===== src/rtl/latch_ctrl_pkg.sv =====
`default_nettype none
// ============================================================================
// Module   : latch_ctrl_pkg
// Purpose  : Shared types and helpers for the latch bank arbiter.
//            - state_t     : write-sequencer state encoding
//            - cnt_width() : width of the shared GATE/HOLD cycle counter
// Revision : 1.0  initial release
// ============================================================================
package latch_ctrl_pkg;

  typedef enum logic [2:0] {
    ST_IDLE  = 3'd0,
    ST_SETUP = 3'd1,
    ST_GATE  = 3'd2,
    ST_HOLD  = 3'd3,
    ST_ACK   = 3'd4
  } state_t;

  // One counter serves both the GATE and HOLD phases, so it must hold the
  // larger of the two preload values.
  function automatic int cnt_width(input int gate_cycles, input int hold_cycles);
    int max_v;
    max_v = (gate_cycles > hold_cycles) ? gate_cycles : hold_cycles;
    return $clog2(max_v + 1);
  endfunction

endpackage
`default_nettype wire


===== src/rtl/rr_arbiter.sv =====
`default_nettype none
// ============================================================================
// Module   : rr_arbiter
// Purpose  : Combinational round-robin winner select. Searches req upward
//            from ptr, wrapping modulo N; the pointer register lives in the
//            parent.
// Ports    : req    [N-1:0] in  - request vector
//            ptr    [W-1:0] in  - highest-priority index
//            winner [W-1:0] out - selected index (0 when !valid)
//            valid          out - at least one request present
// Revision : 1.0  initial release
// ============================================================================
module rr_arbiter #(
  parameter int N = 4,
  parameter int W = $clog2(N)
) (
  input  logic [N-1:0] req,
  input  logic [W-1:0] ptr,
  output logic [W-1:0] winner,
  output logic         valid
);

  logic [2*N-1:0] w_dbl;
  logic [N-1:0]   w_rot;

  // Rotate so that bit 0 of w_rot corresponds to requester ptr; the first
  // set bit of w_rot is then the round-robin winner offset.
  assign w_dbl = {req, req};
  assign w_rot = w_dbl[N-1:0] == '0 ? '0 : N'(w_dbl >> ptr);

  always_comb begin
    int sum;
    valid  = 1'b0;
    winner = '0;
    sum    = 0;
    for (int i = 0; i < N; i++) begin
      if (!valid && w_rot[i]) begin
        valid = 1'b1;
        sum   = int'(ptr) + i;
        if (sum >= N) begin
          sum = sum - N;
        end
        winner = W'(sum);
      end
    end
  end

endmodule
`default_nettype wire


===== src/rtl/latch_bank_arbiter.sv =====
`default_nettype none
// ============================================================================
// Module   : latch_bank_arbiter
// Purpose  : Round-robin arbiter and write sequencer sharing one bank of
//            D latches (gate = latch_en, d = latch_d) between NUM_REQ
//            requesters. Each grant runs SETUP -> GATE -> HOLD -> ACK and
//            reports a readback mismatch on wr_err together with ack.
// Ports    : clk, rst_n            - clock (rising), async active-low reset
//            req      [NUM_REQ]    - level requests, held until ack
//            wdata    [NUM_REQ*DATA_W] - requester i at [i*DATA_W +: DATA_W]
//            latch_q  [DATA_W]     - latch bank readback
//            gnt      [NUM_REQ]    - registered one-hot grant
//            ack      [NUM_REQ]    - one-cycle completion pulse
//            wr_err                - readback mismatch, coincident with ack
//            latch_d  [DATA_W]     - registered latch data
//            latch_en              - registered latch gate
//            busy                  - high whenever not IDLE
// Revision : 1.0  initial release
// ============================================================================
module latch_bank_arbiter
  import latch_ctrl_pkg::*;
#(
  parameter int NUM_REQ     = 4,
  parameter int DATA_W      = 8,
  parameter int GATE_CYCLES = 2,
  parameter int HOLD_CYCLES = 1
) (
  input  logic                      clk,
  input  logic                      rst_n,
  input  logic [NUM_REQ-1:0]        req,
  input  logic [NUM_REQ*DATA_W-1:0] wdata,
  input  logic [DATA_W-1:0]         latch_q,
  output logic [NUM_REQ-1:0]        gnt,
  output logic [NUM_REQ-1:0]        ack,
  output logic                      wr_err,
  output logic [DATA_W-1:0]         latch_d,
  output logic                      latch_en,
  output logic                      busy
);

  localparam int PTR_W = $clog2(NUM_REQ);
  localparam int CNT_W = cnt_width(GATE_CYCLES, HOLD_CYCLES);
  localparam logic [CNT_W-1:0] C_GATE_LOAD = CNT_W'(GATE_CYCLES - 1);
  localparam logic [CNT_W-1:0] C_HOLD_LOAD = CNT_W'(HOLD_CYCLES - 1);
  localparam logic [PTR_W-1:0] C_PTR_LAST  = PTR_W'(NUM_REQ - 1);

  state_t             r_state, w_state_nxt;
  logic [CNT_W-1:0]   r_cnt, w_cnt_nxt;
  logic [PTR_W-1:0]   r_ptr, w_ptr_nxt;
  logic [NUM_REQ-1:0] w_gnt_nxt, w_ack_nxt;
  logic [DATA_W-1:0]  w_d_nxt, w_sel_data;
  logic               w_en_nxt, w_err_nxt;
  logic [PTR_W-1:0]   w_winner;
  logic               w_valid;

  rr_arbiter #(
    .N (NUM_REQ),
    .W (PTR_W)
  ) u_rr_arbiter (
    .req    (req),
    .ptr    (r_ptr),
    .winner (w_winner),
    .valid  (w_valid)
  );

  // Winner's write data, selected with constant slices only.
  always_comb begin
    w_sel_data = '0;
    for (int i = 0; i < NUM_REQ; i++) begin
      if (w_winner == PTR_W'(i)) begin
        w_sel_data = wdata[i*DATA_W +: DATA_W];
      end
    end
  end

  // Next-state and next-output logic. latch_en is computed one cycle ahead
  // and registered so the latch gate is driven straight from a flop.
  always_comb begin
    w_state_nxt = r_state;
    w_cnt_nxt   = r_cnt;
    w_ptr_nxt   = r_ptr;
    w_gnt_nxt   = gnt;
    w_d_nxt     = latch_d;
    w_en_nxt    = 1'b0;
    w_ack_nxt   = '0;
    w_err_nxt   = 1'b0;

    unique case (r_state)
      ST_IDLE: begin
        if (w_valid) begin
          w_gnt_nxt   = NUM_REQ'(1) << w_winner;
          w_d_nxt     = w_sel_data;
          w_ptr_nxt   = (w_winner == C_PTR_LAST) ? '0 : w_winner + PTR_W'(1);
          w_state_nxt = ST_SETUP;
        end
      end

      ST_SETUP: begin
        w_state_nxt = ST_GATE;
        w_cnt_nxt   = C_GATE_LOAD;
        w_en_nxt    = 1'b1;
      end

      ST_GATE: begin
        if (r_cnt == '0) begin
          w_state_nxt = ST_HOLD;
          w_cnt_nxt   = C_HOLD_LOAD;
        end else begin
          w_cnt_nxt = r_cnt - CNT_W'(1);
          w_en_nxt  = 1'b1;
        end
      end

      ST_HOLD: begin
        if (r_cnt == '0) begin
          // Final HOLD cycle: the registered compare becomes wr_err in ACK.
          w_state_nxt = ST_ACK;
          w_ack_nxt   = gnt;
          w_err_nxt   = (latch_q != latch_d);
        end else begin
          w_cnt_nxt = r_cnt - CNT_W'(1);
        end
      end

      ST_ACK: begin
        w_state_nxt = ST_IDLE;
        w_gnt_nxt   = '0;
      end

      default: begin
        w_state_nxt = ST_IDLE;
        w_gnt_nxt   = '0;
      end
    endcase
  end

  always_ff @(posedge clk or negedge rst_n) begin
    if (!rst_n) begin
      r_state  <= ST_IDLE;
      r_cnt    <= '0;
      r_ptr    <= '0;
      gnt      <= '0;
      ack      <= '0;
      wr_err   <= 1'b0;
      latch_d  <= '0;
      latch_en <= 1'b0;
    end else begin
      r_state  <= w_state_nxt;
      r_cnt    <= w_cnt_nxt;
      r_ptr    <= w_ptr_nxt;
      gnt      <= w_gnt_nxt;
      ack      <= w_ack_nxt;
      wr_err   <= w_err_nxt;
      latch_d  <= w_d_nxt;
      latch_en <= w_en_nxt;
    end
  end

  assign busy = (r_state != ST_IDLE);

  a_gnt_onehot: assert property (@(posedge clk) disable iff (!rst_n) $onehot0(gnt));
  a_ack_onehot: assert property (@(posedge clk) disable iff (!rst_n) $onehot0(ack));
  a_ack_gnt:    assert property (@(posedge clk) disable iff (!rst_n) ((ack & gnt) == ack));
  a_en_gate:    assert property (@(posedge clk) disable iff (!rst_n) (!latch_en || r_state == ST_GATE));

endmodule
`default_nettype wire


===== config.mk =====
export PLATFORM = ihp-sg13g2
export DESIGN_NAME = latch_bank_arbiter
export DESIGN_NICKNAME = d
export VERILOG_FILES = /design/src/rtl/latch_ctrl_pkg.sv /design/src/rtl/rr_arbiter.sv /design/src/rtl/latch_bank_arbiter.sv
export SDC_FILE = /design/constraint.sdc
export NUM_CORES = 1
export LEC_CHECK = 0
export ABC_AREA = 1
export BUFFER_PORTS_ARGS = -buffer_cell sg13g2_buf_1
export CAP_MARGIN = 20
export CORE_UTILIZATION = 45
export DETAILED_ROUTE_END_ITERATION = 8
export PLACE_DENSITY_LB_ADDON = 0.3
export SLEW_MARGIN = 15
export SYNTH_ARGS = -nofsm -noshare
export SYNTH_HDL_FRONTEND = slang
export SYNTH_SLANG_ARGS = --single-unit

===== constraint.sdc =====
create_clock -name clk -period 3.85 [get_ports clk]
set_input_delay 0.385 -clock clk [delete_from_list [all_inputs] [get_ports clk]]
set_output_delay 0.385 -clock clk [all_outputs]
set_load 0.005 [all_outputs]

==> run summary <==
Tap Count - 0
Slew headroom - 87.4%
dominant cell type by area after synthesis - dfrbpq_1
Setup violations, final - 0
worst clock skew - 6.86 ps
first-pass GRT wire length - 9300 um
worst path required time - 3940 ps
Synth Warn # - 1
power per cell area - 364 nW/um^2
distinct cell type count after synthesis - 22
layout cell share with drive strength beyond 1 - 4.55%
register area share after synthesis - 44.4%
Main synth FF type - dfrbpq_1
Final Max Tran Viols - 0
hold_buf cts - 0
Buffers on Ports - 64
Worst Max-Slew Pin Slew - 317 ps
Yosys reg bits - 25
GRT Total Usage - 6.53%
Worst-Skew Late Latency - 200 ps
post-route insts no fill - 286
Worst path max stage delay - 300 ps
H-Tree Level Count - 2
critical path, cell by cell - inv_4 -> nand2_1 -> nand3_1 -> nand2_2 -> nand2_1 -> nor3_1 -> nor2b_2 -> nand2_2 -> buf_1 -> nor2_2 -> buf_1 -> a21oi_1 -> nor2b_1 -> nor2_1
Hold Vio Cnt, Final - 0
setup repair bufs after CTS - 0
Crit Path Class - register to register
Die H - 113 um
Setup TNS - 0 ps
Post-Syn Instances - 208
top post-synthesis cells by area - dfrbpq_1 44%, nand2_1 10%, nand3_1 10%
core area - 5880 um^2
maximum clock path buffer count - 2
routability congestion estimate - 0.548
row cnt - 20
max_cap viols - 0
WL final - 5890 um
initial antenna violation count - 0
RSZ-0062 raised after global routing - no
ant diodes - 0
Hold WS - 287 ps
vias - 1515
top cell type's share of synthesized area - 44.4%
Crit-path slowest cell - dfrbpq_1
Horiz. Die Dim - 113 um
Post-Route Utilization - 56.9%
placed insts - 278
CP endpoint kind - register
Tcrit/Tclk final - 43.5%
Peak Freq - 598 MHz
Via density - 5.30
PostCTS Resize Cnt - 0
crit path DAT - 1760 ps
dpl hpwl - 5000 um
Residual DRC - 0
Area Growth Syn to Fin - 21.2%
Worst IR Drop VDD - 3.03 mV
syn_nets - 254
pins over their fanout limit - 0
commonest cells in the synthesized netlist - 39 x nand2_1, 31 x nand3_1, 25 x dfrbpq_1, 23 x inv_1, 22 x nor2_1
io pins - 65
Avg WL per Cell - 20.6 um
HP Class - register to register
Worst-path clk slew - 50 ps
initial drt markers - 53
P_leak - 166 nW
nets - 331
total CTS buffers - 5
vias in the first global route - 1592
CTS root buffer - buf_4
effective utilization at floorplan - 46.9%
global route overflow - 0
Routed Antenna Nets - 0
Synth Area per Inst - 13.3 um^2
Period minus WS final - 1670 ps
Design Power - 1.22 mW
TritonCTS clock tree - done
DIE AREA - 12800 um^2
status - finished clean
count leader, synth - nand2_1
largest net degree at the start of global routing - 9
Worst R2R Setup Slack - 2180 ps
CTS Sinks - 25
synthesized area - 2760 um^2
Detailed Routing Iterations Pass 1 - 4
Worst Path Max Fanout - 8
crit start category - register
[kinds of logic after synthesis]
logic type,synth area share (%)
flip-flops,44.4
buffers and inverters,6.71
AO/OA/AOI/OAI,8.35
XOR/XNOR,3.68
AND/OR/NAND/NOR,36.8
[where the power goes]
group | internal, mW | switching, mW
sequential | 0.491 | 0.0450
clock | 0.0504 | 0.0567
combinational | 0.218 | 0.355
total | 0.759 | 0.457
[registers in the layout (all words and copies together), names as in the netlist]
| name | flops |
|---|---|
| ack | 4 |
| gnt | 4 |
| latch_d | 8 |
| latch_en | 1 |
| r_cnt | 2 |
| r_ptr | 2 |
| r_state | 3 |
| wr_err | 1 |
[metal layers]
metal   track usage (%)  routed length, um  vias up
Metal5                0                  0        -
Metal2             17.1               3260      642
Metal1                -                  -      851
Metal4                0                103        0
Metal3             9.92               2520       22
[layout by cell type, fill, tap and decap left out]
master / n
a21oi_1: 14
a22oi_1: 2
buf_1: 75
buf_4: 5
dfrbpq_1: 25
inv_1: 26
inv_4: 1
nand2_1: 39
nand2_2: 3
nand2b_1: 4
nand3_1: 31
nand4_1: 1
nor2_1: 22
nor2_2: 3
nor2b_1: 11
nor2b_2: 1
nor3_1: 5
nor4_1: 2
o21ai_1: 9
xnor2_1: 5
xor2_1: 2
[critical path, delay by kind of cell, from the launching register on]
family | cells | cell delay (ps)
and+or+nand+nor | 10 | 790
AOI/OAI and AO/OA | 1 | 80
DFF | 1 | 300
buffers and inverters | 3 | 370
[worst paths after layout]
path | start | to | depth (start not counted)
worst max-delay path | r_ptr[0] | latch_d[7] | 14
worst min-delay path | r_cnt[1] | r_cnt[1] | 2
worst max register to register | r_ptr[0] | latch_d[7] | 14
worst min register to register | r_cnt[1] | r_cnt[1] | 2
max in group asynchronous | rst_n | r_state[0] | 4
min in group asynchronous | rst_n | latch_d[1] | 1
[metrics by stage]
stage | setup WS (ps) | instance area [um^2]
5_1_grt | 1940 | 3340
2_1_floorplan | 2520 | 2760
6_report | 2180 | 3340
3_5_place_dp | 2070 | 3250
3_3_place_gp | 2130 | 3250
4_1_cts | 2170 | 3340
[area by class of cell]
class	count	area (um^2)
Inverter	24	136
Timing Repair Buffer	75	544
Multi-Input combinational cell	154	1350
Clock buffer	5	72.6
Fill cell	369	2540
Sequential cell	25	1220
Clock inverter	3	16.3
(Power assumes the default switching activity.)
